This run uses the IHP SG13G2 PDK with a modified .lib file. The gates' delay, capacitance and power values were changed, so the results differ from those of the original IHP SG13G2. The other PDK files (.lef, .gds, wire RC) are unchanged.

$ cat src/rtl/pipelined_addsub.sv
// pipelined_addsub: chunked carry-chained add/subtract pipeline with ALU flags, tag and valid/ready handshake
module pipelined_addsub #(
  parameter int WIDTH = 16,
  parameter int CHUNK = 4,
  parameter int TAG_W = 4
) (
  input  logic             clk,
  input  logic             rst,
  input  logic             in_valid,
  output logic             in_ready,
  input  logic [WIDTH-1:0] in_a,
  input  logic [WIDTH-1:0] in_b,
  input  logic [1:0]       in_op,
  input  logic             in_cin,
  input  logic [TAG_W-1:0] in_tag,
  output logic             out_valid,
  input  logic             out_ready,
  output logic [WIDTH-1:0] out_sum,
  output logic             out_carry,
  output logic             out_ovf,
  output logic             out_zero,
  output logic             out_neg,
  output logic [TAG_W-1:0] out_tag
);
  localparam int STAGES = WIDTH / CHUNK;
  localparam int L = STAGES - 1;
  logic adv;
  if (WIDTH % CHUNK != 0) begin : g_chk
    $fatal(1, "WIDTH must be a multiple of CHUNK");
  end
  for (genvar s = 0; s < STAGES; s++) begin : st
    localparam int RW = WIDTH - s * CHUNK;
    logic                   pv, pc;
    logic [RW-1:0]          pa, pb;
    logic [TAG_W-1:0]       pt;
    logic [CHUNK:0]         add;
    logic [(s+1)*CHUNK-1:0] r_n, r_q, r_d;
    logic                   v_q, v_d, c_q, c_d;
    logic [TAG_W-1:0]       t_q, t_d;
    if (s == 0) begin : src
      assign pv  = in_valid && in_ready;
      assign pa  = in_a;
      assign pb  = in_op[0] ? ~in_b : in_b;
      assign pc  = in_op[1] ? in_cin : in_op[0];
      assign pt  = in_tag;
      assign r_n = add[CHUNK-1:0];
    end else begin : src
      assign pv  = st[s-1].v_q;
      assign pa  = st[s-1].sk.a_q;
      assign pb  = st[s-1].sk.b_q;
      assign pc  = st[s-1].c_q;
      assign pt  = st[s-1].t_q;
      assign r_n = {add[CHUNK-1:0], st[s-1].r_q};
    end
    assign add = {1'b0, pa[CHUNK-1:0]} + {1'b0, pb[CHUNK-1:0]} + {{CHUNK{1'b0}}, pc};
    always_comb begin
      v_d = adv ? pv : v_q;
      c_d = adv ? add[CHUNK] : c_q;
      t_d = adv ? pt : t_q;
      r_d = adv ? r_n : r_q;
    end
    always_ff @(posedge clk or posedge rst) begin
      if (rst) begin
        v_q <= 1'b0;
        c_q <= 1'b0;
        t_q <= '0;
        r_q <= '0;
      end else begin
        v_q <= v_d;
        c_q <= c_d;
        t_q <= t_d;
        r_q <= r_d;
      end
    end
    // skew registers shrink by one chunk per stage; the last stage needs none
    if (s < L) begin : sk
      logic [RW-CHUNK-1:0] a_q, a_d, b_q, b_d;
      always_comb begin
        a_d = adv ? pa[RW-1:CHUNK] : a_q;
        b_d = adv ? pb[RW-1:CHUNK] : b_q;
      end
      always_ff @(posedge clk or posedge rst) begin
        if (rst) begin
          a_q <= '0;
          b_q <= '0;
        end else begin
          a_q <= a_d;
          b_q <= b_d;
        end
      end
    end
  end
  logic ovf_q, ovf_d, zero_q, zero_d;
  always_comb begin
    ovf_d  = adv ? (st[L].pa[CHUNK-1] ^ st[L].pb[CHUNK-1] ^ st[L].add[CHUNK-1] ^ st[L].add[CHUNK]) : ovf_q;
    zero_d = adv ? (st[L].r_n == '0) : zero_q;
  end
  always_ff @(posedge clk or posedge rst) begin
    if (rst) begin
      ovf_q  <= 1'b0;
      zero_q <= 1'b0;
    end else begin
      ovf_q  <= ovf_d;
      zero_q <= zero_d;
    end
  end
  assign adv       = !st[L].v_q || out_ready;
  assign in_ready  = adv && !rst;
  assign out_valid = st[L].v_q;
  assign out_sum   = st[L].r_q;
  assign out_carry = st[L].c_q;
  assign out_ovf   = ovf_q;
  assign out_zero  = zero_q;
  assign out_neg   = out_sum[WIDTH-1];
  assign out_tag   = st[L].t_q;
endmodule

$ cat config.mk
export PLATFORM = ihp-sg13g2
export DESIGN_NAME = pipelined_addsub
export DESIGN_NICKNAME = d
export VERILOG_FILES = /design/src/rtl/pipelined_addsub.sv
export SDC_FILE = /design/constraint.sdc
export NUM_CORES = 1
export LEC_CHECK = 0
export ABC_AREA = 1
export BUFFER_PORTS_ARGS = -buffer_cell sg13g2_buf_2
export CELL_PAD_IN_SITES_DETAIL_PLACEMENT = 0
export CELL_PAD_IN_SITES_GLOBAL_PLACEMENT = 2
export CORE_AREA = 35 35 200 203
export DETAILED_ROUTE_END_ITERATION = 10
export DIE_AREA = 0 0 235 238
export LIB_FILES = /design/modified/sg13g2_stdcell_typ_1p20V_25C.lib
export PLACE_DENSITY = 0.83
export SETUP_SLACK_MARGIN = 0.02
export SLEW_MARGIN = 40
export SYNTH_ARGS = -nofsm -noshare
export SYNTH_HDL_FRONTEND = slang
export SYNTH_SLANG_ARGS = --single-unit
$ cat constraint.sdc
create_clock -name clk -period 2 [get_ports clk]
set_clock_uncertainty 0.05 [all_clocks]
set_input_delay 0.2 -clock clk [delete_from_list [all_inputs] [get_ports clk]]
set_output_delay 0.2 -clock clk [all_outputs]
set_load 0.01 [all_outputs]
$ cat ihp-sg13g2_excerpts/config.mk
# Some lines of ihp-sg13g2/config.mk
# The design's config.mk overrides what is set with ?=.
export DONT_USE_CELLS += \
sg13g2_lgcp_1 \
sg13g2_sighold \
sg13g2_slgcp_1 \
sg13g2_dfrbp_2
export IO_PLACER_V ?= Metal2
export IO_PLACER_H ?= Metal3
export CORE_MARGIN ?= 17.5
export PLACE_DENSITY ?= 0.65
export MIN_ROUTING_LAYER    ?= Metal2
export MAX_ROUTING_LAYER    ?= Metal5
$ cat ihp-sg13g2_excerpts/tech.lef
# Some lines of ihp-sg13g2/lef/sg13g2_tech.lef
LAYER Metal2
  TYPE ROUTING ;
  DIRECTION VERTICAL ;
  PITCH 0.48 ;
  WIDTH 0.20 ;
END Metal2
LAYER Metal3
  TYPE ROUTING ;
  DIRECTION HORIZONTAL ;
  PITCH 0.42 ;
  WIDTH 0.20 ;
END Metal3
LAYER Metal4
  TYPE ROUTING ;
  DIRECTION VERTICAL ;
  PITCH 0.48 ;
  WIDTH 0.20 ;
END Metal4
LAYER Metal5
  TYPE ROUTING ;
  DIRECTION HORIZONTAL ;
  PITCH 0.42 ;
  WIDTH 0.20 ;
END Metal5
# Some lines of ihp-sg13g2/lef/sg13g2_stdcell.lef
SITE CoreSite
  CLASS CORE ;
  SIZE 0.48 BY 3.78 ;
END CoreSite
$ cat ihp-sg13g2_excerpts/setRC.tcl
# Some lines of ihp-sg13g2/setRC.tcl
# kohm/um and pF/um, for estimates until the routed wires are extracted.
set_layer_rc -layer Metal2 -resistance 2.53519E-03 -capacitance 1.69121E-04
set_layer_rc -layer Metal3 -resistance 1.54329E-03 -capacitance 1.82832E-04
set_layer_rc -layer Metal4 -resistance 6.31424E-04 -capacitance 1.66454E-04
set_layer_rc -layer Metal5 -resistance 6.84051E-04 -capacitance 8.57431E-05
set_wire_rc -signal -resistance 2.07259E-03 -capacitance 1.73072E-04
set_wire_rc -clock -resistance 2.48603E-03 -capacitance 1.44812E-04
$ cat ihp-sg13g2_excerpts/modified/cells.lib
/* modified .lib (not the original values) */
/* An excerpt, not the whole library; the values are the modified ones that the flow read. It holds,
   for a selection of cell families, the type with the most instances after synthesis (run 1). It
   also covers part of the worst setup path after layout (run 1). Some of that path's arcs have
   their delay table, with only the index points near the path's slews and loads. Where several
   tables fit an arc's edges, the slowest sets its delay; tables that set no delay on this path are
   left out. Further tables are examples, with their first few index points only. Everything else is
   left out. */
/* /design/modified/sg13g2_stdcell_typ_1p20V_25C.lib (modified) */
library (sg13g2_stdcell_typ_1p20V_25C) {
  delay_model : table_lookup;
  capacitive_load_unit (1,pf);
  leakage_power_unit : "1pW";
  time_unit : "1ns";
  voltage_unit : "1V";
  nom_voltage : 1.2;
  power_lut_template (POWER_7x7ds1) {
    variable_1 : input_transition_time;
    variable_2 : total_output_net_capacitance;
  }
  lu_table_template (TIMING_DELAY_7x7ds1) {
    variable_1 : input_net_transition;
    variable_2 : total_output_net_capacitance;
  }
  power_lut_template (passive_POWER_7x1ds1) {
    variable_1 : input_transition_time;
  }
  cell (sg13g2_a21oi_1) {
    area : 9.072;
    cell_leakage_power : 85.8578;
    pin (Y) {
      direction : "output";
      function : "!((A1*A2)+B1)";
      timing () {
        related_pin : "A1";
        timing_sense : negative_unate;
        timing_type : combinational;
        cell_rise (TIMING_DELAY_7x7ds1) {
          index_1 ("0.0186, 0.0966, 0.174");
          index_2 ("0.001, 0.0234");
          values ( \
            "0.0309607, 0.117944", \
            "0.0479475, 0.139367", \
            "0.0572462, 0.157378" \
          );
        }
      }
      internal_power () {
        related_pin : "B1";
        rise_power (POWER_7x7ds1) {
          index_1 ("0.0186, 0.0966");
          index_2 ("0.001, 0.0234, 0.039");
          values ( \
            "0.00218273, 0.00261823, 0.00257806", \
            "0.00212488, 0.00237601, 0.00242276" \
          );
        }
      }
    }
    pin (A1) {
      direction : "input";
      capacitance : 0.00382768;
      rise_capacitance : 0.00379212;
      fall_capacitance : 0.00386324;
    }
    pin (A2) {
      direction : "input";
      capacitance : 0.00387285;
      rise_capacitance : 0.00393169;
      fall_capacitance : 0.00381401;
    }
    pin (B1) {
      direction : "input";
      capacitance : 0.00365543;
      rise_capacitance : 0.00374498;
      fall_capacitance : 0.00356589;
    }
  }
  cell (sg13g2_buf_1) {
    area : 7.2576;
    pin (X) {
      direction : "output";
      function : "A";
      timing () {
        related_pin : "A";
        timing_sense : positive_unate;
        timing_type : combinational;
        cell_rise (TIMING_DELAY_7x7ds1) {
          index_1 ("0.0186, 0.0966, 0.174, 0.3294, 0.6408");
          index_2 ("0.039, 0.0648");
          values ( \
            "0.152535, 0.221586", \
            "0.18516, 0.254102", \
            "0.205769, 0.274828", \
            "0.236339, 0.305085", \
            "0.280432, 0.349092" \
          );
        }
      }
    }
    pin (A) {
      direction : "input";
      capacitance : 0.00296504;
      rise_capacitance : 0.00300348;
      fall_capacitance : 0.00292661;
    }
  }
  cell (sg13g2_buf_2) {
    area : 9.072;
    pin (X) {
      direction : "output";
      function : "A";
      timing () {
        related_pin : "A";
        timing_sense : positive_unate;
        timing_type : combinational;
        cell_fall (TIMING_DELAY_7x7ds1) {
          index_1 ("0.0186, 0.0966, 0.174");
          index_2 ("0.001, 0.0468");
          values ( \
            "0.0586058, 0.117665", \
            "0.0934356, 0.153743", \
            "0.116335, 0.178471" \
          );
        }
      }
    }
    pin (A) {
      direction : "input";
      capacitance : 0.00343123;
      rise_capacitance : 0.00348853;
      fall_capacitance : 0.00337393;
    }
  }
  cell (sg13g2_buf_4) {
    area : 14.5152;
    cell_leakage_power : 236.148;
    pin (X) {
      direction : "output";
      function : "A";
    }
    pin (A) {
      direction : "input";
      capacitance : 0.00484982;
      rise_capacitance : 0.00505555;
      fall_capacitance : 0.00464409;
    }
  }
  cell (sg13g2_dfrbpq_1) {
    area : 48.9888;
    cell_leakage_power : 321.625;
    pin (Q) {
      direction : "output";
      function : "IQ";
      timing () {
        related_pin : "CLK";
        timing_sense : non_unate;
        timing_type : rising_edge;
        cell_rise (TIMING_DELAY_7x7ds1) {
          index_1 ("0.0186, 0.0966, 0.174");
          index_2 ("0.001, 0.0234");
          values ( \
            "0.112545, 0.15952", \
            "0.139596, 0.186985", \
            "0.158077, 0.20538" \
          );
        }
      }
    }
    pin (CLK) {
      direction : "input";
      capacitance : 0.00282507;
      rise_capacitance : 0.00302874;
      fall_capacitance : 0.00258746;
      internal_power () {
        rise_power (passive_POWER_7x1ds1) {
          index_1 ("0.0186, 0.0966, 0.174");
          values ( \
            "0.00950025, 0.00916803, 0.00919073" \
          );
        }
      }
    }
    pin (D) {
      direction : "input";
      capacitance : 0.00144801;
      rise_capacitance : 0.00143772;
      fall_capacitance : 0.00145831;
    }
    pin (RESET_B) {
      direction : "input";
      capacitance : 0.00518839;
      rise_capacitance : 0.00519852;
      fall_capacitance : 0.00517995;
    }
    ff (IQ,IQN) {
      clear : "RESET_B'";
      clocked_on : "CLK";
      next_state : "D";
    }
  }
  cell (sg13g2_dlygate4sd3_1) {
    area : 16.3296;
    pin (X) {
      direction : "output";
      function : "A";
      timing () {
        related_pin : "A";
        timing_sense : positive_unate;
        timing_type : combinational;
        cell_fall (TIMING_DELAY_7x7ds1) {
          index_1 ("0.0186, 0.0966");
          index_2 ("0.001, 0.0234, 0.039");
          values ( \
            "0.344573, 0.41957, 0.457465", \
            "0.385992, 0.460966, 0.498365" \
          );
        }
      }
    }
    pin (A) {
      direction : "input";
      capacitance : 0.00196729;
      rise_capacitance : 0.00194294;
      fall_capacitance : 0.00199166;
    }
  }
  cell (sg13g2_inv_1) {
    area : 5.4432;
    cell_leakage_power : 51.0326;
    pin (Y) {
      direction : "output";
      function : "!(A)";
      timing () {
        related_pin : "A";
        timing_sense : negative_unate;
        timing_type : combinational;
        cell_rise (TIMING_DELAY_7x7ds1) {
          index_1 ("0.0186, 0.0966, 0.174");
          index_2 ("0.001, 0.0234");
          values ( \
            "0.0183026, 0.0755582", \
            "0.0354517, 0.113367", \
            "0.0440188, 0.143317" \
          );
        }
      }
    }
    pin (A) {
      direction : "input";
      capacitance : 0.00260938;
      rise_capacitance : 0.00265647;
      fall_capacitance : 0.0025623;
    }
  }
  cell (sg13g2_mux2_1) {
    area : 18.144;
    cell_leakage_power : 211.852;
    pin (X) {
      direction : "output";
      function : "(!S*A0)+(S*A1)";
      timing () {
        related_pin : "S";
        timing_sense : negative_unate;
        timing_type : combinational;
        when : "(A0 * !A1)";
        cell_fall (TIMING_DELAY_7x7ds1) {
          index_1 ("0.0966, 0.174");
          index_2 ("0.001, 0.0234");
          values ( \
            "0.156513, 0.216577", \
            "0.175872, 0.235829" \
          );
        }
      }
    }
    pin (A0) {
      direction : "input";
      capacitance : 0.0030308;
      rise_capacitance : 0.00307708;
      fall_capacitance : 0.00298451;
    }
    pin (A1) {
      direction : "input";
      capacitance : 0.00314422;
      rise_capacitance : 0.00319032;
      fall_capacitance : 0.00309813;
    }
    pin (S) {
      direction : "input";
      capacitance : 0.00550484;
      rise_capacitance : 0.00555528;
      fall_capacitance : 0.00545439;
    }
  }
  cell (sg13g2_nand2_1) {
    area : 7.2576;
    cell_leakage_power : 63.3716;
    pin (Y) {
      direction : "output";
      function : "!(A*B)";
      timing () {
        related_pin : "A";
        timing_sense : negative_unate;
        timing_type : combinational;
        cell_rise (TIMING_DELAY_7x7ds1) {
          index_1 ("0.0186, 0.0966, 0.174");
          index_2 ("0.001, 0.0234, 0.039");
          values ( \
            "0.0124949, 0.0477732, 0.0715528", \
            "0.0240381, 0.0712321, 0.0958601", \
            "0.0297986, 0.0898194, 0.117389" \
          );
        }
      }
    }
    pin (A) {
      direction : "input";
      capacitance : 0.0026262;
      rise_capacitance : 0.00266415;
      fall_capacitance : 0.00258824;
    }
    pin (B) {
      direction : "input";
      capacitance : 0.00271009;
      rise_capacitance : 0.00281739;
      fall_capacitance : 0.00260278;
    }
  }
  cell (sg13g2_nor2_1) {
    area : 7.2576;
    cell_leakage_power : 67.168;
    pin (Y) {
      direction : "output";
      function : "!(A+B)";
      internal_power () {
        related_pin : "B";
        rise_power (POWER_7x7ds1) {
          index_1 ("0.0186, 0.0966");
          index_2 ("0.001, 0.0234, 0.039");
          values ( \
            "0.00259791, 0.00308382, 0.00308673", \
            "0.00250089, 0.00278923, 0.00283054" \
          );
        }
      }
    }
    pin (A) {
      direction : "input";
      capacitance : 0.00380085;
      rise_capacitance : 0.00376523;
      fall_capacitance : 0.00383647;
    }
    pin (B) {
      direction : "input";
      capacitance : 0.00364882;
      rise_capacitance : 0.00374096;
      fall_capacitance : 0.00355668;
    }
  }
  cell (sg13g2_nor2b_2) {
    area : 12.7008;
    pin (Y) {
      direction : "output";
      function : "!(A+!B_N)";
      timing () {
        related_pin : "A";
        timing_sense : negative_unate;
        timing_type : combinational;
        cell_rise (TIMING_DELAY_7x7ds1) {
          index_1 ("0.0186, 0.0966, 0.174");
          index_2 ("0.001, 0.0468, 0.078");
          values ( \
            "0.0165898, 0.0901357, 0.13883", \
            "0.0277049, 0.109211, 0.157981", \
            "0.0333197, 0.127344, 0.176809" \
          );
        }
      }
    }
    pin (A) {
      direction : "input";
      capacitance : 0.00708956;
      rise_capacitance : 0.00728497;
      fall_capacitance : 0.00689416;
    }
    pin (B_N) {
      direction : "input";
      capacitance : 0.00335059;
      rise_capacitance : 0.00340627;
      fall_capacitance : 0.0032949;
    }
  }
  cell (sg13g2_o21ai_1) {
    area : 9.072;
    cell_leakage_power : 131.706;
    pin (Y) {
      direction : "output";
      function : "!((A1+A2)*B1)";
      timing () {
        related_pin : "A1";
        timing_sense : negative_unate;
        timing_type : combinational;
        cell_rise (TIMING_DELAY_7x7ds1) {
          index_1 ("0.0186, 0.0966, 0.174");
          index_2 ("0.001, 0.0234, 0.039");
          values ( \
            "0.0641678, 0.214682, 0.317745", \
            "0.0915344, 0.245791, 0.349125", \
            "0.109329, 0.272414, 0.376127" \
          );
        }
      }
    }
    pin (A1) {
      direction : "input";
      capacitance : 0.00414701;
      rise_capacitance : 0.00426094;
      fall_capacitance : 0.00403307;
    }
    pin (A2) {
      direction : "input";
      capacitance : 0.00410894;
      rise_capacitance : 0.00433887;
      fall_capacitance : 0.003879;
    }
    pin (B1) {
      direction : "input";
      capacitance : 0.00394784;
      rise_capacitance : 0.00405853;
      fall_capacitance : 0.00383716;
    }
  }
  cell (sg13g2_xnor2_1) {
    area : 14.5152;
    cell_leakage_power : 208.401;
    pin (Y) {
      direction : "output";
      function : "!(A^B)";
      timing () {
        related_pin : "A";
        timing_sense : non_unate;
        timing_type : combinational;
        cell_rise (TIMING_DELAY_7x7ds1) {
          index_1 ("0.0186, 0.0966");
          index_2 ("0.001, 0.0234, 0.039");
          values ( \
            "0.056028, 0.192007, 0.284637", \
            "0.0843959, 0.22514, 0.318145" \
          );
        }
      }
    }
    pin (A) {
      direction : "input";
      capacitance : 0.00657749;
      rise_capacitance : 0.00661633;
      fall_capacitance : 0.00653866;
    }
    pin (B) {
      direction : "input";
      capacitance : 0.00595332;
      rise_capacitance : 0.00597824;
      fall_capacitance : 0.0059284;
    }
  }
}
# results with the modified .lib
Use of the excerpt's cells after synthesis (run 1)

Instances and area:

| library cell                  | count | total area (um2) |
|---|---|---|
| dfrbpq_1                      | 114   | 5,584.7 |
| nor2_1                        | 88    | 638.7 |
| a21oi_1                       | 80    | 725.8 |
| nand2_1                       | 74    | 537.1 |
| inv_1                         | 47    | 255.8 |
| mux2_1                        | 19    | 344.7 |
| xnor2_1                       | 15    | 217.7 |
| o21ai_1                       | 9     | 81.6 |
| buf_4                         | 8     | 116.1 |
| buf_2                         | 7     | 63.5 |
| buf_1                         | 4     | 29.0 |
| nor2b_2                       | 1     | 12.7 |
| types not in the excerpt (13) | 64    | 792.9 |
| all cells                     | 530   | 9,400.4 |

Worst setup path after layout (run 1), arc by arc

Extracted parasitics: loads include the wires, and delays are computed at the effective capacitance, not at the whole load.

Path kind: input -> register
Input arrival: 0.2000 ns

Arc by arc:

| library cell  | pins   | edge in and out | input wire delay (ns) | input transition (ns) | output load (pF) | cell delay (ns) |
|---|---|---|---|---|---|---|
| dlygate4sd3_1 | A to X | fall to fall    | 0.0001                | 0.0001                | 0.0041           | 0.3452 |
| buf_2         | A to X | fall to fall    | 0.0000                | 0.0384                | 0.0081           | 0.0767 |
| nor2b_2       | A to Y | fall to rise    | 0.0001                | 0.0249                | 0.0334           | 0.0697 |
| buf_1         | A to X | rise to rise    | 0.0002                | 0.0816                | 0.0440           | 0.1917 |
| buf_1         | A to X | rise to rise    | 0.0007                | 0.1766                | 0.0471           | 0.2275 |
| buf_1         | A to X | rise to rise    | 0.0009                | 0.1892                | 0.0413           | 0.2148 |
| mux2_1        | S to X | rise to fall    | 0.0002                | 0.1669                | 0.0036           | 0.1810 |

Data arrival time: 1.5088 ns
Required time: 2.2496 ns
Path slack: 0.7408 ns

# results with the modified .lib
==> impl_metrics.json, run 1 <==
{
  "grt_pass1_vias": 4243,
  "power.leakage_nw": 1020,
  "dieHeight_um": 238,
  "core_area_um2": 26800,
  "synth_cell_types": 25,
  "combPwrFrac_pct": 20.6,
  "fin_nets": 757,
  "fanout_violations": 1,
  "dieArea_um2": 55900,
  "cp-end-kind": "flip-flop",
  "layout_setup_ws_ps": 741,
  "metal3_wirelength_um": 7160,
  "finalHoldViolCount": 0,
  "ir_drop_mv": 11.3,
  "cp.required_ps": 2250,
  "wirelength_um": 17000,
  "hold_path_end": "st[0].r_q[1]",
  "vias": 3843,
  "worst_path_max_delay_cell": "dlygate4sd3_1",
  "worst-r2r-setup-slack_ps": 810,
  "cts_buffer_depth": 3,
  "cpMostUsedCell": "buf_1",
  "rr_worst_depth": 5,
  "setup_viol": 0,
  "grt_overflow": 0,
  "wl_metal4_um": 63,
  "drc": 0,
  "diodes": 0,
  "viasPerCell": 5.29,
  "violations": "fanout limit",
  "whs_path_depth": 6,
  "place_ws_ps": 717,
  "grt_usage_pct": 4.17,
  "max_freq_mhz": 794,
  "grt_pass1_wl_um": 27200,
  "dr.first_iter.drc_count": 109,
  "start_util_pct": 35.1,
  "critPathLaunch": "out_ready",
  "hold_path_class": "in -> reg",
  "root_buffer": "buf_8",
  "portBuffers": 68,
  "synthToLayoutAreaGrowth_pct": 29.9,
  "drive_gt1_share_pct": 17.8,
  "final_max_slew_viol_count": 0,
  "cts_sinks": 114,
  "io_pins": 69,
  "dp_hpwl_um": 12800,
  "postRouteAntennaNets": 0,
  "ys_seq_area_share_pct": 59.4,
  "wl_per_cell_um": 23.5,
  "die_x_um": 235,
  "p_sw_mw": 2.44,
  "syn-cell-area_um2": 9400,
  "wl_metal2_um": 9800,
  "fillCellCount": 1598,
  "antenna_found_initial": 0,
  "path_class": "in -> reg",
  "r2r_start": "out_valid",
  "startpoint_type": "input pin",
  "cp_max_fo": 8,
  "cts_buffers": 49,
  "ys_ff_latch": 114,
  "tns_ps": 0,
  "period_minus_slack_ps": 1260,
  "status": "complete, but fails checks",
  "syn_avg_cell_area_um2": 17.7,
  "yosysWarnings": 1,
  "num_tap_cells": 0,
  "maxSlewHeadroom_pct": 86.5,
  "critical-path-top-delay-family": "buffers and inverters",
  "grt_max_degree": 17,
  "crit_chain": "dlygate4sd3_1 > buf_2 > nor2b_2 > buf_1 > buf_1 > buf_1 > mux2_1",
  "drv_cap": 0,
  "min_from": "in_b[1]",
  "p_int_mw": 7.08,
  "p_seq_share_pct": 42.8,
  "clk_pin_slew_worst_paths_ps": 20,
  "swShare_pct": 25.7,
  "synthCells": 530,
  "slowest_delay_ps": 350,
  "htreeDepth": 5,
  "period_share_pct": 63.0,
  "rsz0062_at_grt": "false",
  "powerDensity_nw_per_um2": 780,
  "gp_congestion": 0.503,
  "worst_pin_slew_ps": 339,
  "synth_fp_nets": 573,
  "reg2reg_to": "st[2].sk.a_q[3]",
  "drtPass1Iterations": 4,
  "crit_arrival_ps": 1510,
  "rows": 43,
  "insertion_delay_ps": 390,
  "cp_num_buf_inv": 5,
  "tritoncts": "done",
  "clkPwrFrac_pct": 36.6
}
==> tightest hold or removal path: cells and delay by family <==
family | cells | cell delay (ps)
AO/OA/AOI/OAI | 1 | 30
buffers and inverters | 1 | 50
AND/OR/NAND/NOR | 4 | 150
==> layout make-up <==
type                    instances  area, µm²  share of cell area, %
clock buffers                  63       1610                   13.2
inverters                      48        265                   2.17
multi-input cells             342       3140                   25.7
flip-flops and latches        114       5580                   45.7
repair buffers                159       1620                   13.3
==> power by group through the flow <==
stage,Sequential (mW),Combinational (mW),Clock (mW)
after floorplan,4.06,1.46,0
after global placement,4.09,1.90,0
after detailed placement,4.11,1.94,0
after CTS,4.09,2.00,3.52
after global routing,4.16,2.25,3.64
final,4.08,1.96,3.48
==> registers in the layout (all words and copies together), names as in the netlist <==
signal     count
st.r_q        24
st.c_q         3
out_ovf        1
st.sk.a_q     24
out_valid      1
st.sk.b_q     24
out_zero       1
out_tag        4
st.t_q        12
st.v_q         3
out_sum       16
out_carry      1
==> worst max-delay path by stage <==
stage,to,slack (ps),cells past startpoint
after floorplan,out_carry,740,1
after global placement,out_sum[8],750,6
after detailed placement,st[2].sk.b_q[3],720,6
after CTS,in_ready,730,6
after global routing,st[2].sk.a_q[3],670,7
final,st[2].sk.a_q[3],740,7
==> placed cells by master (no fill, tap or decap) <==
master and instances:
xor2_1 7, a21oi_1 80, nand3b_1 3, nor2b_1 4, buf_2 71, nor3_1 2
buf_1 65, nand2_1 74, buf_8 33, dlygate4sd3_1 37, inv_2 2, dfrbpq_1 114
nand2_2 6, mux2_1 19, nand2b_1 13, nand4_1 2, inv_1 46, nor2b_2 1
nor2_1 88, buf_16 16, a21o_1 1, o21ai_1 9, nand3_1 17, xnor2_1 15
nor4_1 1
==> cells in the mapped netlist <==
library cell	count	share of area, %
nor4_1	1	0.12
a21o_1	1	0.14
buf_4	8	1.2
o21ai_1	9	0.87
nand2_1	74	5.7
nor2b_2	1	0.14
nor2b_1	4	0.39
inv_1	47	2.7
inv_2	1	0.077
xor2_1	7	1.1
nand3b_1	3	0.41
mux2_1	19	3.7
nor3_1	2	0.19
a21oi_1	80	7.7
nand2_2	6	0.69
nand2b_1	13	1.3
dfrbpq_1	114	59
nand3_1	17	1.6
buf_8	5	1.3
xnor2_1	15	2.3
nand4_1	2	0.23
buf_1	4	0.31
buf_2	7	0.68
nor2_1	88	6.8
buf_16	2	0.97
==> layer usage <==
metal | part of all wire (%) | global-route usage, % | vias up
Metal5 | 0 | 0 | -
Metal4 | 0.37 | 0 | 0
Metal3 | 42 | 6.52 | 22
Metal2 | 58 | 10.5 | 1646
Metal1 | - | - | 2175
==> kinds of logic after synthesis <==
logic type | share of synthesized area [%]
flip-flops | 59.4
AND/OR/NAND/NOR | 17.6
buffers and inverters | 7.24
XOR/XNOR | 3.40
AO/OA/AOI/OAI | 8.72
multiplexers | 3.67
==> through the flow <==
step                      utilization (%)  power [mW]  instance area [µm²]  std cells  hold WS [ps]
after CTS                            45.6        9.62                12200        726          4.86
final                                45.6        9.52                12200        726          18.2
after floorplan                         -        5.51                 9400        530           127
after global routing                 45.6        10.1                12200        726          15.1
after detailed placement             37.4        6.05                10000        626           135
after global placement               37.4        5.99                10000        626           135
==> timing repair <==
action,in CTS,in global routing
hold endpoints to repair,35,0
setup endpoints to repair,0,0
gates resized for setup,0,0
setup buffers,0,0
hold buffers,37,0
(Power assumes the default switching activity.)
==> run 2, diff against run 1 <==
--- a/config.mk
+++ b/config.mk
@@ -5,13 +5,13 @@
 export SDC_FILE = /design/constraint.sdc
 export NUM_CORES = 1
 export LEC_CHECK = 0
-export ABC_AREA = 1
+export ABC_AREA = 0
 export BUFFER_PORTS_ARGS = -buffer_cell sg13g2_buf_2
 export CELL_PAD_IN_SITES_DETAIL_PLACEMENT = 0
 export CELL_PAD_IN_SITES_GLOBAL_PLACEMENT = 2
-export CORE_AREA = 35 35 200 203
+export CORE_AREA = 35 35 197 200
 export DETAILED_ROUTE_END_ITERATION = 10
-export DIE_AREA = 0 0 235 238
+export DIE_AREA = 0 0 232 235
 export LIB_FILES = /design/modified/sg13g2_stdcell_typ_1p20V_25C.lib
 export PLACE_DENSITY = 0.83
 export SETUP_SLACK_MARGIN = 0.02
==> constraint.sdc (replaced) <==
create_clock -name clk -period 1.1 [get_ports clk]
set_clock_uncertainty 0.05 [all_clocks]
set_input_delay 0.11 -clock clk [delete_from_list [all_inputs] [get_ports clk]]
set_output_delay 0.11 -clock clk [all_outputs]
set_load 0.01 [all_outputs]
# results with the modified .lib
==> impl_metrics.json, run 2 <==
{
  "final_max_slew_viol_count": 0,
  "root_buffer": "buf_8",
  "hold_path_class": "in -> reg",
  "start_util_pct": 36.9,
  "synthToLayoutAreaGrowth_pct": 33.8,
  "final_common_cell": "dfrbpq_1",
  "dieHeight_um": 235,
  "fanout_violations": 1,
  "period_minus_slack_ps": 1060,
  "cts_buffers": 49,
  "io_pins": 69,
  "post-route-util_pct": 49.4,
  "powerDensity_nw_per_um2": 1430,
  "syn_avg_cell_area_um2": 21.4,
  "viasPerCell": 5.79,
  "core_area_um2": 25700,
  "antenna_found_initial": 0,
  "wl_per_cell_um": 26.4,
  "grt_pass1_vias": 4109,
  "portBuffers": 68,
  "tns_ps": 0,
  "drc": 0,
  "ys_ff_latch": 114,
  "reg_top3": "st.r_q (24), st.sk.a_q (24), st.sk.b_q (24)",
  "finalHoldViolCount": 0,
  "path_class": "in -> reg",
  "synth_common_cells": "dfrbpq_1, mux2_1, o21ai_1",
  "power.leakage_nw": 945,
  "startpoint_type": "input pin",
  "syn-cell-area_um2": 9480,
  "ys_seq_area_share_pct": 58.9,
  "cts_buffer_depth": 3,
  "grt_pass1_wl_um": 26900,
  "synth_cell_types": 26,
  "dieArea_um2": 54500,
  "yosysWarnings": 1,
  "grt_max_degree": 17,
  "yosys.area.top_type": "dfrbpq_1",
  "cp.required_ps": 1350,
  "max_freq_mhz": 942,
  "cts_sinks": 114,
  "vias": 3763,
  "setup_viol": 0,
  "maxSlewHeadroom_pct": 90.7,
  "mostFrequentLayoutCells": "dfrbpq_1, buf_2, mux2_1",
  "dp_hpwl_um": 13000,
  "tritoncts": "done",
  "synth_fp_nets": 487,
  "grt_usage_pct": 4.26,
  "synth_top_area_share_pct": 58.9,
  "postRouteAntennaNets": 0,
  "rows": 42,
  "violations": "fanout limit",
  "synth_most_common_cell": "dfrbpq_1",
  "wirelength_um": 17200,
  "rsz0062_at_grt": "false",
  "yosys-top-cells-area": "dfrbpq_1, mux2_1, xnor2_1",
  "htreeDepth": 5,
  "ir_drop_mv": 24.4,
  "num_tap_cells": 0,
  "fin_nets": 681,
  "dr.first_iter.drc_count": 135,
  "status": "complete, but fails checks",
  "synth_top_flop_cell": "dfrbpq_1",
  "clk_pin_slew_worst_paths_ps": 20,
  "insertion_delay_ps": 390,
  "drtPass1Iterations": 4,
  "worst_pin_slew_ps": 233,
  "crit_arrival_ps": 1310,
  "grt_overflow": 0,
  "synthCells": 444,
  "drive_gt1_share_pct": 21.7,
  "gp_congestion": 0.525,
  "drv_cap": 0,
  "die_x_um": 232,
  "diodes": 0,
  "cp-end-kind": "flip-flop",
  "cp_max_fo": 4,
  "period_share_pct": 96.6
}
run 2: per-stage QoR:
stage	instance area [µm²]	instances	setup slack (ps)	hold slack [ps]	power, mW
3_3_place_gp	10400	545	145	131	11.7
3_5_place_dp	10400	545	110	137	11.8
5_1_grt	12700	650	20.3	23.0	19.0
2_1_floorplan	9490	444	289	124	10.6
4_1_cts	12700	651	27.6	7.75	18.3
6_report	12700	650	37.9	20.4	18.1
run 2: routing by layer:
| metal | up-vias | GRT usage, % | routed length (µm) |
|---|---|---|---|
| Metal1 | 2033 | - | - |
| Metal4 | 0 | 0 | 146 |
| Metal3 | 35 | 7.20 | 7820 |
| Metal5 | - | 0 | 0 |
| Metal2 | 1695 | 10.1 | 9220 |
run 2: worst max-delay path: stages:
cell	delay (ps)
dlygate4sd3_1	330
buf_2	90
xor2_1	180
a22oi_1	60
dlygate4sd3_1	390
o21ai_1	100
nand3b_1	50
run 2: area by class of cell:
cell class | instances | area [µm²]
sequential | 114 | 5580
multi-input combinational | 300 | 3630
timing repair buffer | 166 | 1820
fill | 1390 | 13000
inverter | 7 | 43.5
clock buffer | 63 | 1610
run 2: timing repair:
action	CTS	global route
cloned	0	0
resized for setup	2	1
endpoints found under the hold margin	40	0
setup buffers	0	0
hold buffers	43	0
endpoints found under the setup margin	1	2
run 2: cell families after synthesis:
logic type      synth area share, %
flops                          58.9
simple gates                   9.63
xor+xnor                       6.74
compound gates                 6.60
mux                            15.3
buf+inv                        2.81
run 2: final timing paths:
path / depth (start not counted) / from / slack [ps] / endpoint
setup / recovery: 7 / in_b[1] / 40 / st[0].r_q[2]
hold / removal: 6 / in_op[0] / 20 / st[0].c_q
setup reg to reg: 6 / out_valid / 180 / out_carry
hold reg to reg: 1 / st[2].v_q / 140 / out_valid
max in group asynchronous: 5 / rst / 400 / st[0].sk.b_q[1]
min in group asynchronous: 4 / rst / 340 / st[1].sk.a_q[4]
run 2: where the power goes:
part	total, mW	switching (mW)	internal, mW
registers	7.72	0.868	6.85
logic	4.11	1.70	2.42
clock network	6.31	1.89	4.41
total	18.1	4.46	13.7
==> run 3, diff against run 2 <==
--- a/config.mk
+++ b/config.mk
@@ -9,12 +9,13 @@
 export BUFFER_PORTS_ARGS = -buffer_cell sg13g2_buf_2
 export CELL_PAD_IN_SITES_DETAIL_PLACEMENT = 0
 export CELL_PAD_IN_SITES_GLOBAL_PLACEMENT = 2
-export CORE_AREA = 35 35 197 200
+export CORE_AREA = 35 35 189 192
 export DETAILED_ROUTE_END_ITERATION = 10
-export DIE_AREA = 0 0 232 235
+export DIE_AREA = 0 0 224 227
 export LIB_FILES = /design/modified/sg13g2_stdcell_typ_1p20V_25C.lib
-export PLACE_DENSITY = 0.83
+export PLACE_DENSITY = 0.87
 export SETUP_SLACK_MARGIN = 0.02
+export SKIP_LAST_GASP = 1
 export SLEW_MARGIN = 40
 export SYNTH_ARGS = -nofsm -noshare
 export SYNTH_HDL_FRONTEND = slang
==> constraint.sdc (replaced) <==
create_clock -name clk -period 1.2 [get_ports clk]
set_clock_uncertainty 0.05 [all_clocks]
set_input_delay 0.12 -clock clk [delete_from_list [all_inputs] [get_ports clk]]
set_output_delay 0.12 -clock clk [all_outputs]
set_load 0.01 [all_outputs]
# results with the modified .lib
==> impl_metrics.json, run 3 (synthesis results as in run 2) <==
{
  "crit_arrival_ps": 900,
  "cp.required_ps": 1030,
  "grt_overflow": 0,
  "ir_drop_mv": 8.60,
  "cts_buffers": 49,
  "setup_viol": 0,
  "start_util_pct": 40.8,
  "dp_hpwl_um": 12700,
  "gp_congestion": 0.502,
  "hold_path_class": "in -> reg",
  "powerDensity_nw_per_um2": 1310,
  "clk_pin_slew_worst_paths_ps": 20,
  "path_class": "reg -> out",
  "fin_nets": 679,
  "cts_sinks": 114,
  "drc": 0,
  "core_area_um2": 23200,
  "p_seq_share_pct": 42.6,
  "cp_max_fo": 7,
  "maxSlewHeadroom_pct": 87.4,
  "rows": 40,
  "worst_pin_slew_ps": 316,
  "dieHeight_um": 227,
  "slowest_delay_ps": 150,
  "die_x_um": 224,
  "cpMostUsedCell": "buf_2",
  "htreeDepth": 5,
  "grt_pass1_wl_um": 26900,
  "wl_metal4_um": 276,
  "num_tap_cells": 0,
  "vias": 3752,
  "cts_buffer_depth": 3,
  "crit_chain": "nor2b_2 > buf_2 > nor2_1 > buf_2",
  "wirelength_um": 17200,
  "grt_max_degree": 17,
  "insertion_delay_ps": 390,
  "wl_per_cell_um": 26.6,
  "viasPerCell": 5.79,
  "dr.first_iter.drc_count": 196,
  "portBuffers": 68,
  "rsz0062_at_grt": "false",
  "max_freq_mhz": 935,
  "wl_metal2_um": 9160,
  "violations": "fanout limit",
  "mostFrequentLayoutCells": "dfrbpq_1, mux2_1, buf_2",
  "power.leakage_nw": 773,
  "worst_path_max_delay_cell": "buf_2",
  "p_sw_mw": 4.08,
  "drv_cap": 0,
  "reg_top3": "st.r_q (24), st.sk.a_q (24), st.sk.b_q (24)",
  "post-route-util_pct": 54.4,
  "period_minus_slack_ps": 1070,
  "p_int_mw": 12.5,
  "drtPass1Iterations": 4,
  "finalHoldViolCount": 0,
  "grt_usage_pct": 4.57,
  "diodes": 0,
  "whs_path_depth": 4,
  "metal3_wirelength_um": 7800,
  "tns_ps": 0,
  "rr_worst_depth": 5,
  "fin_total_pwr_mw": 16.6,
  "period_share_pct": 89.1,
  "clkPwrFrac_pct": 35.0,
  "cp-end-kind": "primary output",
  "status": "complete, but fails checks",
  "antenna_found_initial": 0,
  "swShare_pct": 24.6,
  "fanout_violations": 1,
  "combPwrFrac_pct": 22.4,
  "dieArea_um2": 50800,
  "tritoncts": "done",
  "grt_pass1_vias": 4061,
  "place_inst": 542,
  "root_buffer": "buf_8",
  "postRouteAntennaNets": 0,
  "drive_gt1_share_pct": 20.8,
  "final_max_slew_viol_count": 0,
  "fin_cells": 648,
  "io_pins": 69,
  "startpoint_type": "flip-flop",
  "final_common_cell": "dfrbpq_1",
  "synthToLayoutAreaGrowth_pct": 33.2
}
-- run 3: critical path, delay by kind of cell (launching register included) --
family | cells | cell delay, ps
buffers and inverters | 2 | 230
AND/OR/NAND/NOR | 2 | 140
flip-flops | 1 | 140
-- run 3: layout make-up --
cell class,instances,area (µm²)
repair buffers,164,1760
clock buffers,63,1610
fillers,1238,10600
flip-flops and latches,114,5580
inverters,7,43.5
multi-input cells,300,3630
-- run 3: layer usage --
layer / global-route usage (%) / vias to the layer above / share of wire, %
Metal5: 0 / - / 0
Metal2: 11.0 / 1682 / 53
Metal4: 0.0338 / 0 / 1.6
Metal1: - / 2022 / -
Metal3: 7.55 / 48 / 45
-- run 3: final timing paths --
kind                           start               to  slack, ps
max in group asynchronous        rst     st[0].r_q[0]        470
max                        out_valid         in_ready        130
min reg2reg                st[2].v_q        out_valid        140
min                          in_b[0]     st[0].r_q[0]         20
min in group asynchronous        rst          out_ovf        360
max reg2reg                out_valid  st[0].sk.b_q[8]        250
-- run 3: timing repair --
| item | in CTS | in global routing |
|---|---|---|
| setup buffers | 0 | 0 |
| hold buffers | 43 | 0 |
| endpoints found under the hold margin | 44 | 0 |
| gates resized for setup | 1 | 0 |
| setup endpoints to repair | 1 | 0 |
-- run 3: power groups by stage --
stage	Combinational (mW)	Sequential, mW	Clock (mW)
5_1_grt	4.08	7.24	6.05
3_3_place_gp	3.58	7.07	0
3_5_place_dp	3.64	7.12	0
6_report	3.71	7.08	5.80
2_1_floorplan	2.77	6.91	0
4_1_cts	3.78	7.10	5.84
-- run 3: per-stage QoR --
step / setup slack, ps / instance area [µm²] / hold slack, ps
5_1_grt: 33.1 / 12600 / 42.7
3_5_place_dp: 166 / 10300 / 137
6_report: 131 / 12600 / 18.4
4_1_cts: 95.4 / 12600 / 5.74
3_3_place_gp: 199 / 10300 / 132
2_1_floorplan: 389 / 9490 / 124
